This run uses the ASAP7 PDK with modified .lib files. The gates' delay, capacitance and power values were changed, so the results differ from those of the original ASAP7. The other PDK files (.lef, .gds, wire RC) are unchanged.

[config.mk]
export PLATFORM = asap7
export DESIGN_NAME = ps2_command_parser
export DESIGN_NICKNAME = d
export VERILOG_FILES = /design/src/rtl/ps2_cmd_pkg.sv /design/src/rtl/ps2_digit_accum.sv /design/src/rtl/ps2_command_parser.sv
export SDC_FILE = /design/constraint.sdc
export NUM_CORES = 1
export LEC_CHECK = 0
export ABC_AREA = 1
export BC_NLDM_LIB_FILES = /design/modified/asap7sc7p5t_AO_RVT_FF_nldm_211120.lib /design/modified/asap7sc7p5t_INVBUF_RVT_FF_nldm_220122.lib /design/modified/asap7sc7p5t_OA_RVT_FF_nldm_211120.lib /design/modified/asap7sc7p5t_SIMPLE_RVT_FF_nldm_211120.lib /design/modified/asap7sc7p5t_SEQ_RVT_FF_nldm_220123.lib
export BUFFER_PORTS_ARGS = -buffer_cell BUFx2_ASAP7_75t_R
export CAP_MARGIN = 20
export CORE_MARGIN = 1
export CORE_UTILIZATION = 60
export CORNER = BC
export CTS_CLUSTER_SIZE = 20
export DETAILED_ROUTE_END_ITERATION = 10
export HOLD_SLACK_MARGIN = 8.0
export PLACE_DENSITY = 0.82
export REMOVE_ABC_BUFFERS = 1
export SYNTH_ARGS = -nofsm -noshare
export SYNTH_HDL_FRONTEND = slang
export SYNTH_SLANG_ARGS = --single-unit
[constraint.sdc]
# times in ps, capacitances in fF
create_clock -name clock -period 1500 [get_ports clock]
set_clock_uncertainty 10 [all_clocks]
set_input_delay 150 -clock clock [delete_from_list [all_inputs] [get_ports clock]]
set_output_delay 150 -clock clock [all_outputs]
set_load 2 [all_outputs]
[src/rtl/ps2_cmd_pkg.sv]
// Shared definitions for the PS/2 command parser: ASCII codes, FSM states
// and the SET target selector.
package ps2_cmd_pkg;

    localparam logic [7:0] ASCII_SPACE = 8'h20;
    localparam logic [7:0] ASCII_NUL   = 8'h00;
    localparam logic [7:0] ASCII_0     = 8'h30;
    localparam logic [7:0] ASCII_9     = 8'h39;
    localparam logic [7:0] ASCII_S     = 8'h53;
    localparam logic [7:0] ASCII_E     = 8'h45;
    localparam logic [7:0] ASCII_T     = 8'h54;
    localparam logic [7:0] ASCII_V     = 8'h56;
    localparam logic [7:0] ASCII_A     = 8'h41;
    localparam logic [7:0] ASCII_F     = 8'h46;
    localparam logic [7:0] ASCII_I     = 8'h49;
    localparam logic [7:0] ASCII_R     = 8'h52;

    typedef enum logic [2:0] {
        ST_IDLE,
        ST_DECODE,
        ST_DIGIT,
        ST_COMMIT,
        ST_ERROR
    } state_t;

    typedef enum logic {
        TGT_VELOCITY,
        TGT_ANGLE
    } target_t;

endpackage

[src/rtl/ps2_digit_accum.sv]
// Decimal field accumulator: classifies one ASCII char per cycle and folds
// digits into a value that is 4 bits wider than the result, so that
// acc*10+digit never wraps for any legal digit count.
module ps2_digit_accum
    import ps2_cmd_pkg::*;
#(
    parameter int VAL_W      = 32,
    parameter int MAX_DIGITS = 5
) (
    input  logic                               clock,
    input  logic                               reset,
    input  logic                               clr,
    input  logic                               en,
    input  logic [7:0]                         ascii,
    output logic [VAL_W+3:0]                   acc,
    output logic [$clog2(MAX_DIGITS+1)-1:0]    ndig,
    output logic                               is_digit,
    output logic                               is_term
);

    localparam int ACC_W = VAL_W + 4;

    logic [7:0] digit;

    // Classify the current character and extract its digit value
    always_comb begin
        is_digit = (ascii >= ASCII_0) && (ascii <= ASCII_9);
        is_term  = (ascii == ASCII_SPACE) || (ascii == ASCII_NUL);
        digit    = ascii - ASCII_0;
    end

    // Accumulate one digit per enabled cycle; clr starts a new field
    always_ff @(posedge clock or posedge reset) begin
        if (reset) begin
            acc  <= '0;
            ndig <= '0;
        end else if (clr) begin
            acc  <= '0;
            ndig <= '0;
        end else if (en) begin
            acc  <= acc * ACC_W'(10) + ACC_W'(digit);
            ndig <= ndig + 1'b1;
        end
    end

endmodule

[src/rtl/ps2_command_parser.sv]
// PS/2 text command parser: decodes "SET V <n>", "SET A <n>" and "FIRE"
// from a captured line, one field character per cycle.
// Build option: define RANGE_CLAMP_EN to clamp out-of-range values to the
// maximum instead of rejecting the command.
module ps2_command_parser
    import ps2_cmd_pkg::*;
#(
    parameter int LINE_CHARS = 32,
    parameter int VAL_W      = 32,
    parameter int MAX_DIGITS = 5,
    parameter int V_DEFAULT  = 60,
    parameter int A_DEFAULT  = 70,
    parameter int V_MAX      = 99999,
    parameter int A_MAX      = 90
) (
    input  logic                    clock,
    input  logic                    reset,
    input  logic [8*LINE_CHARS-1:0] input_line,
    input  logic                    line_ready,
    output logic                    busy,
    output logic [VAL_W-1:0]        velocity,
    output logic [VAL_W-1:0]        angle,
    output logic                    fire,
    output logic                    cmd_done,
    output logic                    cmd_error
);

    localparam int ACC_W  = VAL_W + 4;
    localparam int IDX_W  = $clog2(LINE_CHARS + 1);
    localparam int NDIG_W = $clog2(MAX_DIGITS + 1);
    localparam logic [NDIG_W-1:0] MAX_D     = NDIG_W'(MAX_DIGITS);
    localparam logic [ACC_W-1:0]  V_MAX_ACC = ACC_W'(V_MAX);
    localparam logic [ACC_W-1:0]  A_MAX_ACC = ACC_W'(A_MAX);

    state_t                  state;
    target_t                 target;
    logic [8*LINE_CHARS-1:0] line_q;
    logic [IDX_W-1:0]        idx;
    logic [7:0]              cur_char;
    logic                    acc_clr, acc_en;
    logic [ACC_W-1:0]        acc;
    logic [NDIG_W-1:0]       ndig;
    logic                    is_digit, is_term;
    logic                    is_fire, is_set_v, is_set_a;
    logic [ACC_W-1:0]        limit;
    logic                    commit_ok;
    logic [VAL_W-1:0]        commit_val;

    // Positions past the end of the line read as NUL, which terminates a field
    function automatic logic [7:0] char_at(input logic [8*LINE_CHARS-1:0] l, input int i);
        if (i >= LINE_CHARS) return ASCII_NUL;
        return l[8*(LINE_CHARS-i)-1 -: 8];
    endfunction

    assign busy = (state != ST_IDLE);

    // Keyword recognition on the captured line and digit-field control
    always_comb begin
        logic [7:0] c0, c1, c2, c3, c4, c5;
        logic       set_prefix;
        c0 = char_at(line_q, 0);
        c1 = char_at(line_q, 1);
        c2 = char_at(line_q, 2);
        c3 = char_at(line_q, 3);
        c4 = char_at(line_q, 4);
        c5 = char_at(line_q, 5);
        is_fire    = (c0 == ASCII_F) && (c1 == ASCII_I) && (c2 == ASCII_R) && (c3 == ASCII_E)
                     && ((c4 == ASCII_SPACE) || (c4 == ASCII_NUL));
        set_prefix = (c0 == ASCII_S) && (c1 == ASCII_E) && (c2 == ASCII_T)
                     && (c3 == ASCII_SPACE) && (c5 == ASCII_SPACE);
        is_set_v   = set_prefix && (c4 == ASCII_V);
        is_set_a   = set_prefix && (c4 == ASCII_A);
        cur_char   = char_at(line_q, int'(idx));
        acc_clr    = (state == ST_DECODE);
        acc_en     = (state == ST_DIGIT) && is_digit && (ndig < MAX_D);
    end

    // Range check against the selected target's maximum
    always_comb begin
        limit = (target == TGT_VELOCITY) ? V_MAX_ACC : A_MAX_ACC;
`ifdef RANGE_CLAMP_EN
        commit_ok  = 1'b1;
        commit_val = (acc > limit) ? limit[VAL_W-1:0] : acc[VAL_W-1:0];
`else
        commit_ok  = (acc <= limit);
        commit_val = acc[VAL_W-1:0];
`endif
    end

    ps2_digit_accum #(
        .VAL_W      (VAL_W),
        .MAX_DIGITS (MAX_DIGITS)
    ) u_accum (
        .clock    (clock),
        .reset    (reset),
        .clr      (acc_clr),
        .en       (acc_en),
        .ascii    (cur_char),
        .acc      (acc),
        .ndig     (ndig),
        .is_digit (is_digit),
        .is_term  (is_term)
    );

    // Parser FSM with registered settings and one-cycle status strobes
    always_ff @(posedge clock or posedge reset) begin
        if (reset) begin
            state     <= ST_IDLE;
            target    <= TGT_VELOCITY;
            line_q    <= '0;
            idx       <= '0;
            velocity  <= VAL_W'(V_DEFAULT);
            angle     <= VAL_W'(A_DEFAULT);
            fire      <= 1'b0;
            cmd_done  <= 1'b0;
            cmd_error <= 1'b0;
        end else begin
            fire      <= 1'b0;
            cmd_done  <= 1'b0;
            cmd_error <= 1'b0;
            case (state)
                ST_IDLE: begin
                    if (line_ready) begin
                        line_q <= input_line;
                        state  <= ST_DECODE;
                    end
                end
                ST_DECODE: begin
                    if (is_fire) begin
                        fire     <= 1'b1;
                        cmd_done <= 1'b1;
                        state    <= ST_IDLE;
                    end else if (is_set_v || is_set_a) begin
                        target <= is_set_v ? TGT_VELOCITY : TGT_ANGLE;
                        idx    <= IDX_W'(6);
                        state  <= ST_DIGIT;
                    end else begin
                        state <= ST_ERROR;
                    end
                end
                ST_DIGIT: begin
                    if (is_digit) begin
                        if (ndig == MAX_D) state <= ST_ERROR;
                        else               idx   <= idx + 1'b1;
                    end else if (is_term) begin
                        state <= (ndig != '0) ? ST_COMMIT : ST_ERROR;
                    end else begin
                        state <= ST_ERROR;
                    end
                end
                ST_COMMIT: begin
                    if (commit_ok) begin
                        if (target == TGT_VELOCITY) velocity <= commit_val;
                        else                        angle    <= commit_val;
                        cmd_done <= 1'b1;
                        state    <= ST_IDLE;
                    end else begin
                        state <= ST_ERROR;
                    end
                end
                ST_ERROR: begin
                    cmd_error <= 1'b1;
                    state     <= ST_IDLE;
                end
                default: state <= ST_IDLE;
            endcase
        end
    end

endmodule

[asap7_excerpts/config.mk]
# From asap7/config.mk (excerpt)
# A value set with ?= is a default, which the design's own settings replace.
export DONT_USE_CELLS          = *x1p*_ASAP7* *xp*_ASAP7*
export DONT_USE_CELLS          += SDF* ICG*
export IO_PLACER_H             ?= M4
export IO_PLACER_V             ?= M5
export MIN_ROUTING_LAYER       ?= M2
export MIN_CLK_ROUTING_LAYER   ?= M4
export MAX_ROUTING_LAYER       ?= M7
[asap7_excerpts/tech.lef]
# From asap7/lef/asap7_tech_1x_201209.lef (excerpt)
LAYER M2
  TYPE ROUTING ;
  DIRECTION HORIZONTAL ;
  WIDTH 0.018 ;
  PITCH 0.045 0.036 ;
END M2
LAYER M3
  TYPE ROUTING ;
  DIRECTION VERTICAL ;
  PITCH 0.036 ;
  WIDTH 0.018 ;
END M3
LAYER M4
  TYPE ROUTING ;
  DIRECTION HORIZONTAL ;
  PITCH 0.048 ;
  WIDTH 0.024 ;
END M4
LAYER M5
  TYPE ROUTING ;
  DIRECTION VERTICAL ;
  PITCH 0.048 ;
  WIDTH 0.024 ;
END M5
LAYER M6
  TYPE ROUTING ;
  DIRECTION HORIZONTAL ;
  PITCH 0.064 ;
  WIDTH 0.032 ;
END M6
LAYER M7
  TYPE ROUTING ;
  DIRECTION VERTICAL ;
  PITCH 0.064 ;
  WIDTH 0.032 ;
  TYPE ROUTING ;
  DIRECTION VERTICAL ;
END M7
# From asap7/lef/asap7sc7p5t_28_R_1x_220121a.lef (excerpt)
SITE asap7sc7p5t
  CLASS CORE ;
  SIZE 0.054 BY 0.270 ;
END asap7sc7p5t
[asap7_excerpts/setRC.tcl]
# From asap7/setRC.tcl (excerpt)
# Resistance in kohm and capacitance in fF, per um of wire. Final timing uses extracted values instead.
set_layer_rc -layer M2 -resistance 4.62311E-02 -capacitance 1.84542E-01
set_layer_rc -layer M3 -resistance 3.63251E-02 -capacitance 1.53955E-01
set_layer_rc -layer M4 -resistance 2.03083E-02 -capacitance 1.89434E-01
set_layer_rc -layer M5 -resistance 1.93005E-02 -capacitance 1.71593E-01
set_layer_rc -layer M6 -resistance 1.18619E-02 -capacitance 1.76146E-01
set_layer_rc -layer M7 -resistance 1.25311E-02 -capacitance 1.47030E-01
set_wire_rc -signal -resistance 3.23151E-02 -capacitance 1.73323E-01
set_wire_rc -clock -resistance 5.13971E-02 -capacitance 1.44549E-01
[asap7_excerpts/modified/cells.lib]
/* Modified .lib (not the original ASAP7 values) */
/* An excerpt, not the whole library; the values are the modified ones that the flow read. Cells:
   for some kinds of gate, the type with the most instances after synthesis (run 1). It also covers
   part of the worst setup path after synthesis (run 1). Some of that path's arcs have their delay
   table, with only the index points near the path's slews and loads. Of an arc's conditions, only
   those that set its delay on the path are kept. Further tables are examples, with their first few
   index points only. Units and nominal conditions, the same in each file, are given once. Other
   cells, attributes and tables are omitted. */
/* /design/modified/asap7sc7p5t_AO_RVT_FF_nldm_211120.lib (modified) */
library (asap7sc7p5t_AO_RVT_FF_nldm_211120) {
  delay_model : table_lookup;
  capacitive_load_unit (1,ff);
  leakage_power_unit : "1pW";
  time_unit : "1ps";
  voltage_unit : "1V";
  nom_voltage : 0.77;
  lu_table_template (delay_template_7x7_x1) {
    variable_1 : input_net_transition;
    variable_2 : total_output_net_capacitance;
  }
  power_lut_template (power_template_7x7_x1) {
    variable_1 : input_transition_time;
    variable_2 : total_output_net_capacitance;
  }
  cell (AO21x1_ASAP7_75t_R) {
    area : 0.08748;
    leakage_power () {
      value : 46.7486;
    }
    pin (Y) {
      direction : output;
      function : "(A1 * A2) + (B)";
      max_capacitance : 46.08;
      internal_power () {
        related_pin : "B";
        when : "(!A1 * !A2)";
        rise_power (power_template_7x7_x1) {
          index_1 ("5, 10");
          index_2 ("0.72, 1.44, 2.88");
          values ( \
            "0.115844, 0.121293, 0.12602", \
            "0.110281, 0.114766, 0.119658" \
          );
        }
      }
    }
    pin (A1) {
      direction : input;
      capacitance : 0.508407;
    }
    pin (A2) {
      direction : input;
      capacitance : 0.520022;
    }
    pin (B) {
      direction : input;
      capacitance : 0.52026;
    }
  }
  cell (AOI21x1_ASAP7_75t_R) {
    area : 0.11664;
    pin (Y) {
      direction : output;
      function : "(!A1 * !B) + (!A2 * !B)";
      max_capacitance : 23.04;
      timing () {
        related_pin : "B";
        timing_sense : negative_unate;
        timing_type : combinational;
        when : "(A1 * !A2)";
        cell_rise (delay_template_7x7_x1) {
          index_1 ("20, 40");
          index_2 ("5.76, 11.52");
          values ( \
            "28.3263, 44.6031", \
            "35.4692, 51.8967" \
          );
        }
      }
    }
    pin (A1) {
      direction : input;
      capacitance : 1.01663;
    }
    pin (A2) {
      direction : input;
      capacitance : 0.893611;
    }
    pin (B) {
      direction : input;
      capacitance : 1.01813;
    }
  }
}
/* /design/modified/asap7sc7p5t_INVBUF_RVT_FF_nldm_220122.lib (modified) */
library (asap7sc7p5t_INVBUF_RVT_FF_nldm_211120) {
  lu_table_template (delay_template_7x7_x1) {
    variable_1 : input_net_transition;
    variable_2 : total_output_net_capacitance;
  }
  cell (BUFx2_ASAP7_75t_R) {
    area : 0.0729;
    leakage_power () {
      value : 80.0203;
    }
    pin (Y) {
      direction : output;
      function : "A";
      max_capacitance : 92.16;
    }
    pin (A) {
      direction : input;
      capacitance : 0.617435;
    }
  }
  cell (BUFx6f_ASAP7_75t_R) {
    area : 0.1458;
    pin (Y) {
      direction : output;
      function : "A";
      max_capacitance : 184.32;
      timing () {
        related_pin : "A";
        timing_sense : positive_unate;
        timing_type : combinational;
        cell_rise (delay_template_7x7_x1) {
          index_1 ("20, 40, 80");
          index_2 ("11.52, 23.04");
          values ( \
            "20.1239, 25.6039", \
            "23.7543, 29.2323", \
            "28.5101, 33.9967" \
          );
        }
      }
    }
    pin (A) {
      direction : input;
      capacitance : 1.42648;
    }
  }
  cell (INVx1_ASAP7_75t_R) {
    area : 0.04374;
    leakage_power () {
      value : 19.8959;
    }
    pin (Y) {
      direction : output;
      function : "!A";
      max_capacitance : 46.08;
      timing () {
        related_pin : "A";
        timing_sense : negative_unate;
        timing_type : combinational;
        cell_rise (delay_template_7x7_x1) {
          index_1 ("5, 10, 20");
          index_2 ("2.88, 5.76, 11.52");
          values ( \
            "11.5949, 19.6087, 35.6277", \
            "13.3435, 21.3991, 37.3857", \
            "17.0388, 25.0986, 41.0344" \
          );
        }
      }
    }
    pin (A) {
      direction : input;
      capacitance : 0.799948;
    }
  }
}
/* /design/modified/asap7sc7p5t_OA_RVT_FF_nldm_211120.lib (modified) */
library (asap7sc7p5t_OA_RVT_FF_nldm_211120) {
  lu_table_template (delay_template_7x7_x1) {
    variable_1 : input_net_transition;
    variable_2 : total_output_net_capacitance;
  }
  cell (OAI21x1_ASAP7_75t_R) {
    area : 0.11664;
    leakage_power () {
      value : 56.7763;
    }
    pin (Y) {
      direction : output;
      function : "(!A1 * !A2) + (!B)";
      max_capacitance : 46.08;
      timing () {
        related_pin : "A2";
        timing_sense : negative_unate;
        timing_type : combinational;
        cell_rise (delay_template_7x7_x1) {
          index_1 ("5, 10, 20");
          index_2 ("0.72, 1.44, 2.88, 5.76, 11.52");
          values ( \
            "8.46096, 10.5454, 14.6455, 22.7837, 38.9914", \
            "9.7646, 11.8787, 15.9969, 24.1469, 40.3782", \
            "11.7908, 14.2056, 18.6578, 26.8479, 43.0794" \
          );
        }
      }
    }
    pin (A1) {
      direction : input;
      capacitance : 1.40031;
    }
    pin (A2) {
      direction : input;
      capacitance : 1.21918;
    }
    pin (B) {
      direction : input;
      capacitance : 1.55815;
    }
  }
}
/* /design/modified/asap7sc7p5t_SIMPLE_RVT_FF_nldm_211120.lib (modified) */
library (asap7sc7p5t_SIMPLE_RVT_FF_nldm_250407) {
  lu_table_template (delay_template_7x7) {
    variable_1 : input_net_transition;
    variable_2 : total_output_net_capacitance;
  }
  power_lut_template (power_template_7x7) {
    variable_1 : input_transition_time;
    variable_2 : total_output_net_capacitance;
  }
  cell (AND2x2_ASAP7_75t_R) {
    area : 0.08748;
    cell_leakage_power : 61.231;
    leakage_power () {
      value : 61.231;
    }
    pin (Y) {
      direction : output;
      function : "(A * B)";
      max_capacitance : 92.16;
      timing () {
        related_pin : "A";
        timing_sense : positive_unate;
        timing_type : combinational;
        cell_fall (delay_template_7x7) {
          index_1 ("20, 40");
          index_2 ("1.44, 2.88, 5.76");
          values ( \
            "25.1659, 28.0328, 32.9146", \
            "31.8536, 34.847, 39.8351" \
          );
        }
      }
    }
    pin (A) {
      direction : input;
      capacitance : 0.588148;
    }
    pin (B) {
      direction : input;
      capacitance : 0.600091;
    }
  }
  cell (FAx1_ASAP7_75t_R) {
    area : 0.20412;
    cell_leakage_power : 79.9865;
    leakage_power () {
      value : 79.9865;
    }
    pin (CON) {
      direction : output;
      function : "(!A * !B) + (!A * !CI) + (!B * !CI)";
      max_capacitance : 46.08;
      timing () {
        related_pin : "A";
        timing_sense : negative_unate;
        timing_type : combinational;
        cell_rise (delay_template_7x7) {
          index_1 ("5, 10");
          index_2 ("0.72, 1.44");
          values ( \
            "10.8155, 13.726", \
            "11.8583, 14.7786" \
          );
        }
      }
    }
    pin (SN) {
      direction : output;
      function : "(A * B * !CI) + (A * !B * CI) + (!A * B * CI) + (!A * !B * !CI)";
      max_capacitance : 46.08;
    }
    pin (A) {
      direction : input;
      capacitance : 1.79809;
    }
    pin (B) {
      direction : input;
      capacitance : 1.97294;
    }
    pin (CI) {
      direction : input;
      capacitance : 1.45314;
    }
  }
  cell (NAND2x1_ASAP7_75t_R) {
    area : 0.08748;
    cell_leakage_power : 40.8928;
    leakage_power () {
      value : 40.8928;
    }
    pin (Y) {
      direction : output;
      function : "(!A) + (!B)";
      max_capacitance : 46.08;
    }
    pin (A) {
      direction : input;
      capacitance : 1.23004;
    }
    pin (B) {
      direction : input;
      capacitance : 1.23183;
    }
  }
  cell (NAND2x2_ASAP7_75t_R) {
    area : 0.1458;
    pin (Y) {
      direction : output;
      function : "(!A) + (!B)";
      max_capacitance : 92.16;
      timing () {
        related_pin : "B";
        timing_sense : negative_unate;
        timing_type : combinational;
        cell_rise (delay_template_7x7) {
          index_1 ("10, 20, 40");
          index_2 ("1.44, 2.88, 5.76");
          values ( \
            "9.26987, 11.749, 16.4403", \
            "11.8993, 15.1688, 20.3791", \
            "15.7607, 20.0105, 26.8495" \
          );
        }
      }
    }
    pin (A) {
      direction : input;
      capacitance : 2.39296;
    }
    pin (B) {
      direction : input;
      capacitance : 2.53281;
    }
  }
  cell (NOR2x1_ASAP7_75t_R) {
    area : 0.08748;
    cell_leakage_power : 38.5332;
    leakage_power () {
      value : 38.5332;
    }
    pin (Y) {
      direction : output;
      function : "(!A * !B)";
      max_capacitance : 46.08;
      timing () {
        related_pin : "B";
        timing_sense : negative_unate;
        timing_type : combinational;
        cell_fall (delay_template_7x7) {
          index_1 ("20, 40, 80");
          index_2 ("0.72, 1.44, 2.88, 5.76");
          values ( \
            "8.45788, 10.9694, 14.9859, 21.6108", \
            "10.6716, 13.9362, 19.2071, 27.4119", \
            "13.6, 17.8953, 24.8243, 35.6942" \
          );
        }
      }
      internal_power () {
        related_pin : "B";
        rise_power (power_template_7x7) {
          index_1 ("5, 10");
          index_2 ("0.72, 1.44, 2.88");
          values ( \
            "0.460394, 0.471034, 0.479591", \
            "0.448564, 0.457388, 0.469016" \
          );
        }
      }
    }
    pin (A) {
      direction : input;
      capacitance : 1.28554;
    }
    pin (B) {
      direction : input;
      capacitance : 1.30294;
    }
  }
  cell (OR4x1_ASAP7_75t_R) {
    area : 0.10206;
    cell_leakage_power : 58.7295;
    leakage_power () {
      value : 58.7295;
    }
    pin (Y) {
      direction : output;
      function : "(A) + (B) + (C) + (D)";
      max_capacitance : 46.08;
      timing () {
        related_pin : "A";
        timing_sense : positive_unate;
        timing_type : combinational;
        cell_rise (delay_template_7x7) {
          index_1 ("5, 10, 20");
          index_2 ("0.72, 1.44, 2.88");
          values ( \
            "10.1698, 12.2696, 16.2076", \
            "11.6229, 13.7252, 17.6747", \
            "13.6259, 15.7701, 19.7533" \
          );
        }
      }
    }
    pin (A) {
      direction : input;
      capacitance : 0.696346;
    }
    pin (B) {
      direction : input;
      capacitance : 0.650464;
    }
    pin (C) {
      direction : input;
      capacitance : 0.649074;
    }
    pin (D) {
      direction : input;
      capacitance : 0.66827;
    }
  }
  cell (TIEHIx1_ASAP7_75t_R) {
    area : 0.04374;
    cell_leakage_power : 0.614041;
    leakage_power () {
      value : 0.614041;
    }
    pin (H) {
      direction : output;
      function : "1";
    }
  }
  cell (XOR2x2_ASAP7_75t_R) {
    area : 0.16038;
    cell_leakage_power : 151.411;
    leakage_power () {
      value : 151.411;
    }
    pin (Y) {
      direction : output;
      function : "(A * !B) + (!A * B)";
      max_capacitance : 92.16;
      timing () {
        related_pin : "A";
        timing_sense : non_unate;
        timing_type : combinational;
        cell_rise (delay_template_7x7) {
          index_1 ("10, 20, 40");
          index_2 ("5.76, 11.52");
          values ( \
            "35.9111, 44.927", \
            "38.8208, 47.839", \
            "43.0786, 52.0863" \
          );
        }
      }
    }
    pin (A) {
      direction : input;
      capacitance : 0.766786;
    }
    pin (B) {
      direction : input;
      capacitance : 0.83294;
    }
  }
}
/* /design/modified/asap7sc7p5t_SEQ_RVT_FF_nldm_220123.lib (modified) */
library (asap7sc7p5t_SEQ_RVT_FF_nldm_220123) {
  lu_table_template (delay_template_7x7) {
    variable_1 : input_net_transition;
    variable_2 : total_output_net_capacitance;
  }
  power_lut_template (passive_power_template_7x1) {
    variable_1 : input_transition_time;
  }
  cell (DFFASRHQNx1_ASAP7_75t_R) {
    area : 0.37908;
    leakage_power () {
      value : 97.2422;
    }
    pin (QN) {
      direction : output;
      function : "IQN";
      max_capacitance : 46.08;
      timing () {
        related_pin : "CLK";
        timing_sense : non_unate;
        timing_type : rising_edge;
        cell_fall (delay_template_7x7) {
          index_1 ("5, 10, 20");
          index_2 ("0.72, 1.44, 2.88");
          values ( \
            "39.4442, 43.676, 50.4971", \
            "41.099, 45.3361, 52.1581", \
            "44.1253, 48.3558, 55.187" \
          );
        }
      }
    }
    pin (CLK) {
      direction : input;
      capacitance : 0.49812;
      internal_power () {
        when : "(!D * !RESETN * !SETN * !QN)";
        rise_power (passive_power_template_7x1) {
          index_1 ("5, 10");
          values ( \
            "0.20739, 0.204389" \
          );
        }
      }
    }
    pin (D) {
      direction : input;
      capacitance : 0.617195;
    }
    pin (RESETN) {
      direction : input;
      capacitance : 0.79488;
    }
    pin (SETN) {
      direction : input;
      capacitance : 1.15282;
    }
    ff (IQN,IQNN) {
      clear : "!SETN";
      clocked_on : "CLK";
      next_state : "!D";
      preset : "!RESETN";
    }
  }
}
The following results are with the modified .lib, not the original.
=== The excerpt's cells in the synthesized netlist (run 1) ===
{| class="wikitable"
|+ Instances and area
! cell type !! number !! area (um2)
|-
| NOR2x1 || 582 || 50.913
|-
| DFFASRHQNx1 || 372 || 141.018
|-
| AO21x1 || 367 || 32.105
|-
| INVx1 || 348 || 15.222
|-
| AOI21x1 || 142 || 16.563
|-
| NAND2x1 || 142 || 12.422
|-
| BUFx2 || 127 || 9.258
|-
| OAI21x1 || 110 || 12.830
|-
| XOR2x2 || 76 || 12.189
|-
| AND2x2 || 40 || 3.499
|-
| OR4x1 || 14 || 1.429
|-
| FAx1 || 4 || 0.816
|-
| BUFx6f || 4 || 0.583
|-
| NAND2x2 || 3 || 0.437
|-
| TIEHIx1 || 1 || 0.044
|-
| types not in the excerpt (26) || 279 || 35.298
|-
| total || 2611 || 344.627
|}

=== Slew, load and delay along the worst setup path after synthesis (run 1) ===
OpenSTA, ideal clock, no wires.

* Kind: flip-flop to flip-flop
* Clock arrival at the launching flip-flop: 0.0 ps

{| class="wikitable"
|+ Arcs
! cell type !! arc !! edges !! input slew (ps) !! fanout !! load capacitance (fF) !! arc delay (ps)
|-
| DFFASRHQNx1 || CLK to QN || rise to fall || 0.0 || 1 || 1.42 || 41.9
|-
| BUFx6f || A to Y || fall to fall || 20.5 || 9 || 10.67 || 20.7
|-
| NAND2x2 || B to Y || fall to rise || 12.9 || 2 || 2.13 || 11.3
|-
| BUFx6f || A to Y || rise to rise || 20.3 || 10 || 12.94 || 20.8
|-
| NOR2x2 || A to Y || rise to fall || 16.8 || 4 || 6.03 || 15.5
|-
| NAND2x1 || B to Y || fall to rise || 20.9 || 2 || 1.89 || 16.9
|-
| NOR2x1 || B to Y || rise to fall || 27.5 || 2 || 1.17 || 11.0
|-
| INVx1 || A to Y || fall to rise || 17.0 || 7 || 9.12 || 33.3
|-
| NOR2x1 || B to Y || rise to fall || 59.4 || 3 || 3.20 || 23.0
|-
| AOI21x1 || B to Y || fall to rise || 27.6 || 5 || 6.67 || 33.6
|-
| OAI21x1 || A2 to Y || rise to fall || 51.3 || 4 || 3.78 || 21.6
|-
| XOR2x2 || A to Y || fall to rise || 30.5 || 4 || 6.36 || 42.0
|-
| NOR2x1 || B to Y || rise to fall || 26.3 || 2 || 2.52 || 15.2
|-
| OAI21x1 || A2 to Y || fall to rise || 18.6 || 3 || 4.60 || 23.2
|-
| OAI21x1 || A2 to Y || rise to fall || 37.5 || 4 || 5.44 || 24.0
|-
| OAI21x1 || A1 to Y || fall to rise || 35.3 || 7 || 9.55 || 44.3
|-
| NOR2x2 || B to Y || rise to fall || 70.0 || 10 || 8.57 || 28.5
|-
| AND2x2 || A to Y || fall to fall || 34.9 || 1 || 1.22 || 29.7
|-
| OAI21x1 || A2 to Y || fall to rise || 9.7 || 1 || 0.62 || 9.4
|}

* Arrival time: 466.1 ps
* Data required time: 1473.3 ps
* Setup slack: 1007.2 ps

The following results are with the modified .lib, not the original.
==> results.yml, run 1 <==
status:
  outcome: "finished clean"
worst_setup_path:
  crit_required_ps: 1557
  worstSetupEndpointType: "flip-flop"
  reg2reg_depth: 19
  r2r_setup_slack_ps: 657
  critPathKind: "reg2reg"
  cp.arrival_ps: 900
  crit_path_start_kind: "flip-flop"
  path_max_fanout: 37
sta:
  period_minus_slack_ps: 843
  timing.hold.ws_ps: 34.2
  rsz0062_at_grt: "false"
  tightest_slew_ps: 303
  finalHoldViolations: 0
  final_max_slew_viol_count: 0
  setup_viol: 0
  setup_slack_ps: 657
  fin_crit_sh_pct: 56.2
  tns_ps: 0
  max_clock_freq_ghz: 1.19
  max_slew_margin_pct: 5.45
route:
  viasPerCell: 7.39
  wl_m2_um: 2530
  dr_wl_m3_um: 4220
  drtIter0Drc: 580
  wl_m4_um: 1000
  dr.pass1.iters: 4
  drcViolationCount: 0
  num_vias: 25000
  ant_nets: 0
  wl_per_cell_um: 2.40
  wirelength_um: 8110
power:
  comb_power_share_pct: 49.1
  power.internal_w: 0.000695
  irDropWorstVdd_v: 0.00163
  switching_share_pct: 49.3
  p_per_area_nw_per_um2: 3530
  power_frac_clock_pct: 16.5
  seq_power_share_pct: 34.4
  power_leakage_nw: 129
  switching_power_w: 0.000675
synthesis:
  synth_commonest_cells: "NOR2x1, DFFASRHQNx1, AO21x1"
  synth_area_leaders: "DFFASRHQNx1, NOR2x1, AO21x1, AOI21x1, INVx1"
  ys_ff_latch: 372
  synth_comb_area_leader: "simple AND/OR/NAND/NOR gates"
  yosys.area_share.simple_pct: 23.7
  synthCells: 2611
  async_flop_share_pct: 100
  synth_compound_area_share_pct: 23.1
  yosysTopAreaCell: "DFFASRHQNx1"
  synth_cell_types: 41
  yosysMostFrequentCell: "NOR2x1"
  synth-main-ff-cell: "DFFASRHQNx1"
  synth_xor_area_share_pct: 4.23
  synthesis.area_um2: 345
  ys_warn_count: 1
  netlist.area_leader.share_pct: 40.9
  avgSynthCellArea_um2: 0.132
  ys_seq_area_share_pct: 40.9
  synth_fa_ha_area_share_pct: 0.275
floorplan:
  dieArea_um2: 674
  start_util_pct: 60.6
  die_w_um: 26.0
  dieHeight_um: 26.0
  core_um2: 568
  ios: 327
  rows: 88
flow_run:
  maxCapViolations: 0
global_routing:
  grt_pass1_vias: 23200
  overflow: 0
  gr-usage-all-layers_pct: 14.2
  grt_pass1_wl_um: 12400
  grt_max_degree: 126
placement:
  port_buffers: 326
  pre_cts_ws_ps: 674
  dp_hpwl_um: 6220
  placed_area_um2: 381
  place.gp.congestion: 0.629
min_path:
  holdCritPathClass: "reg2reg"
  worstHoldPathCells: 1
clock_network:
  htreeDepth: 1
  cts_tree: "built"
  clock_sinks: 372
  postCtsSetupRepairBufs: 0
  postCtsHoldBufs: 0
  cts-root-buf: "BUFx8"
  cts_buffer_depth: 3
  cts_buffers: 22
  clk_latency_ps: 77
  post_cts_resized: 0
  clkTransAtPathRegs_ps: 13
cells_and_area:
  final_area_um2: 388
  synthToLayoutAreaGrowth_pct: 12.7
  drive_gt1_share_pct: 17.9
  final_net_count: 3469
  n_antenna_cell: 0
-- power groups by stage --
stage / Combinational [W] / Clock, W / Sequential [W]
finish: 0.000673 / 0.000226 / 0.000471
global route: 0.000700 / 0.000236 / 0.000477
CTS: 0.000663 / 0.000226 / 0.000469
detailed placement: 0.000662 / 0 / 0.000472
global placement: 0.000652 / 0 / 0.000471
floorplan: 0.000827 / 0 / 0.000460
-- path summary, 6_finish.rpt --
check	start	to
worst max-delay path	idx[1]$_DFFE_PP0P_	u_accum.acc[27]$_DFFE_PP0P_
worst min-delay path	angle[26]$_DFFE_PP0P_	angle[26]$_DFFE_PP0P_
worst max register to register	idx[1]$_DFFE_PP0P_	u_accum.acc[27]$_DFFE_PP0P_
worst min register to register	angle[26]$_DFFE_PP0P_	angle[26]$_DFFE_PP0P_
max in group asynchronous	reset	line_q[85]$_DFFE_PP0P_
min in group asynchronous	reset	angle[23]$_DFFE_PP0P_
-- placed cells by master, fill, tap and decap left out, types with 8 or more instances in the layout --
| cell | count |
|---|---|
| BUFx2 | 327 |
| NAND3x1 | 12 |
| NAND2x1 | 142 |
| OR2x2 | 14 |
| OAI22x1 | 30 |
| AND2x2 | 40 |
| AO21x1 | 367 |
| AND3x1 | 29 |
| INVx1 | 347 |
| OR4x1 | 14 |
| XNOR2x2 | 15 |
| DFFASRHQNx1 | 372 |
| NOR2x1 | 581 |
| AO32x1 | 8 |
| TIEHIx1 | 372 |
| OR5x1 | 13 |
| OAI21x1 | 110 |
| AOI21x1 | 142 |
| OA21x2 | 33 |
| OA22x2 | 9 |
| XOR2x2 | 76 |
| BUFx16f | 20 |
| NOR3x1 | 25 |
| AOI22x1 | 36 |
-- stage by stage --
| stage | utilization, % | std cells | total power, W |
|---|---|---|---|
| floorplan | - | 2841 | 0.00129 |
| global placement | 67.0 | 3357 | 0.00112 |
| detailed placement | 67.0 | 3357 | 0.00113 |
| CTS | 68.3 | 3383 | 0.00136 |
| global route | 68.3 | 3384 | 0.00141 |
| finish | 68.3 | 3384 | 0.00137 |
-- cell type report --
class,instances,area (um^2)
Timing Repair Buffer,341,25.7
Inverter,356,15.7
Multi-Input combinational cell,1741,177
Tie cell,372,16.3
Clock inverter,1,0.0729
Fill cell,2979,180
Tap cell,176,5.13
Clock buffer,25,7.19
Sequential cell,372,141
-- worst max-delay path, cell delays in order, from the launching register on --
cell         delay, ps
DFFASRHQNx1         44
BUFx3               53
INVx2              103
NOR2x2              60
NOR2x1              77
AND2x2              46
OA21x2              21
NOR2x1              10
NAND2x1              9
AOI21x1             26
NAND2x1             10
AND2x2              22
INVx1                9
AND4x1              42
AND2x2              44
NOR2x1              60
INVx1              118
NOR2x1              23
AOI21x1             19
INVx2                6
-- cell families after synthesis --
| family | Yosys count |
|---|---|
| other | 1 |
| and+or+nand+nor | 891 |
| xor gates and xnor gates | 91 |
| AOI/OAI and AO/OA | 754 |
| adders and majority gates | 5 |
| DFF | 372 |
| buffers and inverters | 497 |
-- routing by layer --
layer / vias up / global-route usage [%] / part of all wire (%)
M3: 1903 / 31.0 / 52
M6: 0 / 0 / 0
M2: 13600 / 31.4 / 31
M4: 312 / 3.15 / 12
M7: - / 0 / 0
M5: 0 / 3.83 / 4.3
M1: 9179 / - / -
-- registers in the layout, indices dropped and copies added, names as in the netlist, 3 cells and up --
register	count
u_accum.ndig	3
idx	6
angle	32
u_accum.acc	36
line_q	256
velocity	32
state	3
(Power assumes the default switching activity.)
==> run 2, diff against run 1 <==
==> constraint.sdc (replaced) <==
# times in ps, capacitances in fF
create_clock -name clock -period 854 [get_ports clock]
set_clock_uncertainty 10 [all_clocks]
set_input_delay 85.4 -clock clock [delete_from_list [all_inputs] [get_ports clock]]
set_output_delay 85.4 -clock clock [all_outputs]
set_load 2 [all_outputs]
The following results are with the modified .lib, not the original.
==> run 2 against run 1 <==
  * Non-clock buffer count increased by 75
  * Sequential share of layout area decreased by 0.49 points
  * Routed wire length up 1.2%
  * Critical endpoint is now u_accum.acc[16]$_DFFE_PP0P_
  * Largest power group unchanged
  * Highest routed layer is now M7
==> results.yml, run 2 (synthesis results as in run 1) <==
worst_setup_path:
  reg2reg_to: "u_accum.acc[16]$_DFFE_PP0P_"
  critPathKind: "reg2reg"
  rr_startpoint: "idx[1]$_DFFE_PP0P_"
  path_max_fanout: 24
  crit_required_ps: 909
  reg2reg_depth: 18
  cp.arrival_ps: 840
  r2r_setup_slack_ps: 68
  crit_path_start_kind: "flip-flop"
  worstSetupEndpointType: "flip-flop"
route:
  wl_per_cell_um: 2.37
  num_vias: 25500
  drtIter0Drc: 732
  ant_nets: 0
  wl_m4_um: 1040
  dr.pass1.iters: 5
  viasPerCell: 7.38
  dr_wl_m3_um: 4330
  wirelength_um: 8210
  wl_m2_um: 2530
  drcViolationCount: 0
cells_and_area:
  final_net_count: 3544
  multi_input_area_um2: 177
  n_antenna_cell: 0
  final_cell_mix: "NOR2x1, BUFx2, DFFASRHQNx1, TIEHIx1, AO21x1"
  largest_register_ffs: 256
  layout_commonest_cell: "NOR2x1"
  fillers: 2938
  regArea_um2: 141
  largestRegisters: "line_q (256), u_accum.acc (36)"
  top_register: "line_q"
  drive_gt1_share_pct: 19.8
  synthToLayoutAreaGrowth_pct: 14.2
sta:
  setup_viol: 0
  fin_crit_sh_pct: 92.0
  max_slew_margin_pct: 1.08
  period_minus_slack_ps: 786
  max_clock_freq_ghz: 1.27
  final_max_slew_viol_count: 0
  rsz0062_at_grt: "false"
  timing.hold.ws_ps: 10.1
  tightest_slew_ps: 317
  tns_ps: 0
  finalHoldViolations: 0
status:
  outcome: "finished clean"
floorplan:
  dieHeight_um: 26.0
  die_w_um: 26.0
  dieArea_um2: 674
  ios: 327
  core_um2: 568
  start_util_pct: 60.6
  rows: 88
global_routing:
  overflow: 0
  grt_pass1_wl_um: 12600
  gr-usage-all-layers_pct: 14.5
  grt_pass1_vias: 23500
  grt_max_degree: 138
power:
  irDropWorstVdd_v: 0.00264
  p_per_area_nw_per_um2: 6130
  finalPower_w: 0.00241
  power_leakage_nw: 132
clock_network:
  clk_latency_ps: 80
  postCtsSetupRepairBufs: 0
  clock_sinks: 372
  clkTransAtPathRegs_ps: 15
  cts_buffers: 22
  post_cts_resized: 0
  htreeDepth: 1
  cts_tree: "built"
  cts_buffer_depth: 3
  cts-root-buf: "BUFx8"
placement:
  place.gp.congestion: 0.627
  port_buffers: 326
  dp_hpwl_um: 6250
flow_run:
  maxCapViolations: 0
min_path:
  worstHoldPathCells: 2
  hold_end: "line_q[124]$_DFFE_PP0P_"
  holdCritPathClass: "in2reg"
  hold_start: "input_line[124]"
[run 2: cell count changes in the layout (fill, tap and decap cells not counted)]
cell	change
BUFx2	+71
BUFx3	+6
BUFx12f	-1
BUFx6f	-1
BUFx8	-1
INVx11	+1
INVx3	-1
INVx4	+1
[run 2: per-layer routing]
metal | GRT usage (%) | part of all wire [%] | vias up
M3 | 31.8 | 53 | 2015
M2 | 32.0 | 31 | 13900
M7 | 0.0498 | 0.024 | -
M6 | 0 | 0.049 | 2
M4 | 3.63 | 13 | 293
M1 | - | - | 9328
M5 | 3.09 | 3.6 | 4
[run 2: final cells by class]
class | instances | share of cell area [%]
Multi-Input combinational cell | 1741 | 45.0
Clock inverter | 2 | 0.0704
Tie cell | 372 | 4.13
Tap cell | 176 | 1.30
Clock buffer | 24 | 1.72
Sequential cell | 372 | 35.8
Timing Repair Buffer | 416 | 7.93
Inverter | 356 | 4.00
[run 2: worst max-delay path: stages (launching register included)]
cell	delay, ps
DFFASRHQNx1	48
BUFx3	34
NAND2x2	75
XOR2x2	92
AOI21x1	57
INVx1	22
NOR2x1	12
NOR2x1	11
OAI21x1	12
AOI21x1	29
NAND2x1	11
AND2x2	22
INVx1	9
AND4x1	43
AND2x2	44
NOR2x1	58
INVx1	119
OR2x2	36
OAI21x1	10
[run 2: power by group]
part / switching [W] / total, W / internal, W
Combinational: 0.000703 / 0.00120 / 0.000493
Clock: 0.000230 / 0.000393 / 0.000163
Sequential: 0.000262 / 0.000824 / 0.000562
Total: 0.00119 / 0.00241 / 0.00122
[run 2: repair_timing]
| action | in CTS | in global routing |
|---|---|---|
| endpoints found under the setup margin | 0 | 0 |
| hold endpoints to repair | 69 | 2 |
| hold buffers | 69 | 1 |
[run 2: through the flow]
step	util [%]	std cells	worst slack [ps]	cell area (um^2)
2_1_floorplan	-	2841	-546	350
3_3_place_gp	67.1	3362	89.6	381
3_5_place_dp	67.1	3362	78.9	381
4_1_cts	69.2	3457	72.2	393
5_1_grt	69.2	3459	50.0	394
6_report	69.2	3459	68.3	394
[run 2: worst max path at each step]
| stage | start | to | cells past startpoint |
|---|---|---|---|
| floorplan | state[2]$_DFFE_PP0P_ | line_q[0]$_DFFE_PP0P_ | 5 |
| global placement | idx[1]$_DFFE_PP0P_ | u_accum.acc[16]$_DFFE_PP0P_ | 18 |
| detailed placement | idx[1]$_DFFE_PP0P_ | u_accum.acc[16]$_DFFE_PP0P_ | 18 |
| CTS | idx[1]$_DFFE_PP0P_ | u_accum.acc[16]$_DFFE_PP0P_ | 18 |
| global route | idx[1]$_DFFE_PP0P_ | u_accum.acc[16]$_DFFE_PP0P_ | 18 |
| finish | idx[1]$_DFFE_PP0P_ | u_accum.acc[16]$_DFFE_PP0P_ | 18 |
==> run 3, diff against run 2 <==
--- a/config.mk
+++ b/config.mk
@@ -5,7 +5,6 @@
 export SDC_FILE = /design/constraint.sdc
 export NUM_CORES = 1
 export LEC_CHECK = 0
-export ABC_AREA = 1
 export BC_NLDM_LIB_FILES = /design/modified/asap7sc7p5t_AO_RVT_FF_nldm_211120.lib /design/modified/asap7sc7p5t_INVBUF_RVT_FF_nldm_220122.lib /design/modified/asap7sc7p5t_OA_RVT_FF_nldm_211120.lib /design/modified/asap7sc7p5t_SIMPLE_RVT_FF_nldm_211120.lib /design/modified/asap7sc7p5t_SEQ_RVT_FF_nldm_220123.lib
 export BUFFER_PORTS_ARGS = -buffer_cell BUFx2_ASAP7_75t_R
 export CAP_MARGIN = 20
The following results are with the modified .lib, not the original.
==> run 3 against run 2 <==
  * The run now ends with max-slew violations unresolved
  * Highest routed layer is now M6
  * Critical endpoint is now u_accum.acc[31]$_DFFE_PP0P_
  * Die area increased by 1.6%
  * Register-to-register slack improved by 110 ps
  * Via count rose by 4.2%
  * Maximum frequency up 16%
  * Critical path type unchanged
==> results.yml, run 3 <==
status:
  outcome: "finished, violations left"
  violations: "max-slew violations"
clock_network:
  postCtsSetupRepairBufs: 0
  cts-root-buf: "BUFx8"
  htreeDepth: 1
  cts_buffers: 22
  post_cts_resized: 0
  clk_latency_ps: 76
  cts_buffer_depth: 3
  clkTransAtPathRegs_ps: 16
  cts_tree: "built"
  clock_sinks: 372
global_routing:
  grt_pass1_wl_um: 13000
  overflow: 0
  grt_max_degree: 117
  gr-usage-all-layers_pct: 14.8
  grt_pass1_vias: 24300
placement:
  placed_area_um2: 385
  dp.cells: 3228
  pre_cts_ws_ps: 198
  place.gp.congestion: 0.643
  dp_hpwl_um: 6480
  port_buffers: 326
worst_setup_path:
  reg2reg_depth: 16
  reg2reg_to: "u_accum.acc[31]$_DFFE_PP0P_"
  path_max_fanout: 52
  crit_path_start_kind: "flip-flop"
  rr_startpoint: "idx[0]$_DFFE_PP0P_"
  crit_required_ps: 899
  r2r_setup_slack_ps: 179
  critPathKind: "reg2reg"
  cp.arrival_ps: 719
  worstSetupEndpointType: "flip-flop"
cells_and_area:
  final_cell_mix: "DFFASRHQNx1, TIEHIx1, OA21x2"
  synthToLayoutAreaGrowth_pct: 12.0
  final_area_um2: 393
  instances_no_fill: 3256
  n_antenna_cell: 0
  fillers: 2938
  top_register: "line_q"
  final_net_count: 3339
  largestRegisters: "line_q (256), u_accum.acc (36)"
  drive_gt1_share_pct: 38.0
  largest_register_ffs: 256
  fin_util_pct: 67.7
synthesis:
  netlist.area_leader.share_pct: 40.2
  synthCells: 2507
  synth_area_leaders: "DFFASRHQNx1, OA21x2, NAND2x1, XNOR2x2, BUFx2"
  ys_warn_count: 1
  synth_cell_types: 51
  avgSynthCellArea_um2: 0.140
  async_flop_share_pct: 100
  yosysMostFrequentCell: "DFFASRHQNx1"
  ys_seq_area_share_pct: 40.2
  ys_ff_latch: 372
  yosysTopAreaCell: "DFFASRHQNx1"
  synth-main-ff-cell: "DFFASRHQNx1"
  synthesis.area_um2: 351
  synth_commonest_cells: "DFFASRHQNx1, OA21x2, NAND2x1"
floorplan:
  core_um2: 580
  ios: 327
  rows: 89
  start_util_pct: 60.4
  die_w_um: 26.2
  dieArea_um2: 685
  dieHeight_um: 26.2
power:
  power_leakage_nw: 148
  p_per_area_nw_per_um2: 3470
  irDropWorstVdd_v: 0.00210
route:
  wl_per_cell_um: 2.64
  wl_m2_um: 2600
  drtIter0Drc: 833
  drcViolationCount: 0
  wl_m4_um: 1160
  dr_wl_m3_um: 4410
  num_vias: 26600
  wirelength_um: 8610
  dr.pass1.iters: 6
  ant_nets: 0
  viasPerCell: 8.17
sta:
  finalHoldViolations: 0
  final_max_slew_viol_count: 44
  period_minus_slack_ps: 675
  max_slew_margin_pct: -9.96
  timing.hold.ws_ps: 13.3
  fin_crit_sh_pct: 79.0
  max_clock_freq_ghz: 1.48
  setup_viol: 0
  setup_slack_ps: 179
  rsz0062_at_grt: "false"
  tightest_slew_ps: 352
min_path:
  hold_start: "input_line[95]"
  holdCritPathClass: "in2reg"
  worstHoldPathCells: 2
  hold_end: "line_q[95]$_DFFE_PP0P_"
flow_run:
  maxCapViolations: 0
## run 3: changes by cell type after synthesis, sizes merged, moves of 42 or more
cell / change
INV: -155
AOI21: -113
AO21: -249
AND2: +66
OA211: +42
XNOR2: +67
OAI21: -71
NAND2: +134
OR2: +83
OR3: +96
OA21: +308
NOR2: -499
AND3: +63
## run 3: worst max-delay path by stage
stage                          from                           to  slack [ps]
2_1_floorplan  state[1]$_DFFE_PP0P_      line_q[108]$_DFFE_PP0P_        -788
3_3_place_gp     idx[1]$_DFFE_PP0P_  u_accum.acc[35]$_DFFE_PP0P_         214
3_5_place_dp     idx[1]$_DFFE_PP0P_  u_accum.acc[35]$_DFFE_PP0P_         198
4_1_cts          idx[1]$_DFFE_PP0P_  u_accum.acc[35]$_DFFE_PP0P_         200
5_1_grt          idx[0]$_DFFE_PP0P_  u_accum.acc[31]$_DFFE_PP0P_         170
6_report         idx[0]$_DFFE_PP0P_  u_accum.acc[31]$_DFFE_PP0P_         179
## run 3: cell type report
| cell class | instances | area (um^2) | share of cell area (%) |
|---|---|---|---|
| tie | 372 | 16.3 | 4.14 |
| clock buffer | 25 | 7.19 | 1.83 |
| multi-input combinational | 1762 | 188 | 47.9 |
| sequential | 372 | 141 | 35.9 |
| inverter | 201 | 8.85 | 2.25 |
| clock inverter | 1 | 0.0729 | 0.0186 |
| timing repair buffer | 345 | 26.1 | 6.64 |
| tap | 178 | 5.19 | 1.32 |
## run 3: per-stage QoR
step | power, W | TNS [ps]
floorplan | 0.00107 | -200829
global placement | 0.000955 | 0
detailed placement | 0.000960 | 0
CTS | 0.00135 | 0
global route | 0.00140 | 0
finish | 0.00136 | 0
## run 3: kinds of logic after synthesis
kind of cell	after synthesis	share of synthesized area (%)
adder cells (fa/ha/maj)	24	0.981
AND/OR/NAND/NOR	871	22.7
flip-flops	372	40.2
AO/OA/AOI/OAI	747	24.4
buffers and inverters	372	6.17
XOR/XNOR	120	5.51
other	1	0.0125
## run 3: worst max-delay path, cell delays in order (launching register included)
cell and delay (ps):
DFFASRHQNx1 84, BUFx3 52, NAND2x1 117, OA222x2 52, AOI22x1 10, OA211x2 32
AO221x1 37, INVx1 17, FAx1 18, AO31x2 23, AO31x2 18, AOI221x1 18
OA31x2 34, OR4x2 32, NOR3x1 25, XNOR2x2 28, AO21x1 15
## run 3: metal layers
metal	share of wire (%)	GRT usage, %	vias to the layer above
M7	0	0	-
M6	0.023	0	0
M5	5.0	4.33	2
M4	14	3.70	371
M3	51	31.7	2309
M2	30	32.7	14500
M1	-	-	9384
## run 3: power breakdown
| group | total (W) | switching, W | internal [W] |
|---|---|---|---|
| Clock | 0.000397 | 0.000226 | 0.000171 |
| Combinational | 0.000422 | 0.000222 | 0.000200 |
| Sequential | 0.000545 | 0.000112 | 0.000432 |
## run 3: timing repair
item	in CTS	in global routing
endpoints found under the hold margin	1	0
hold buffers	1	0
endpoints found under the setup margin	0	0
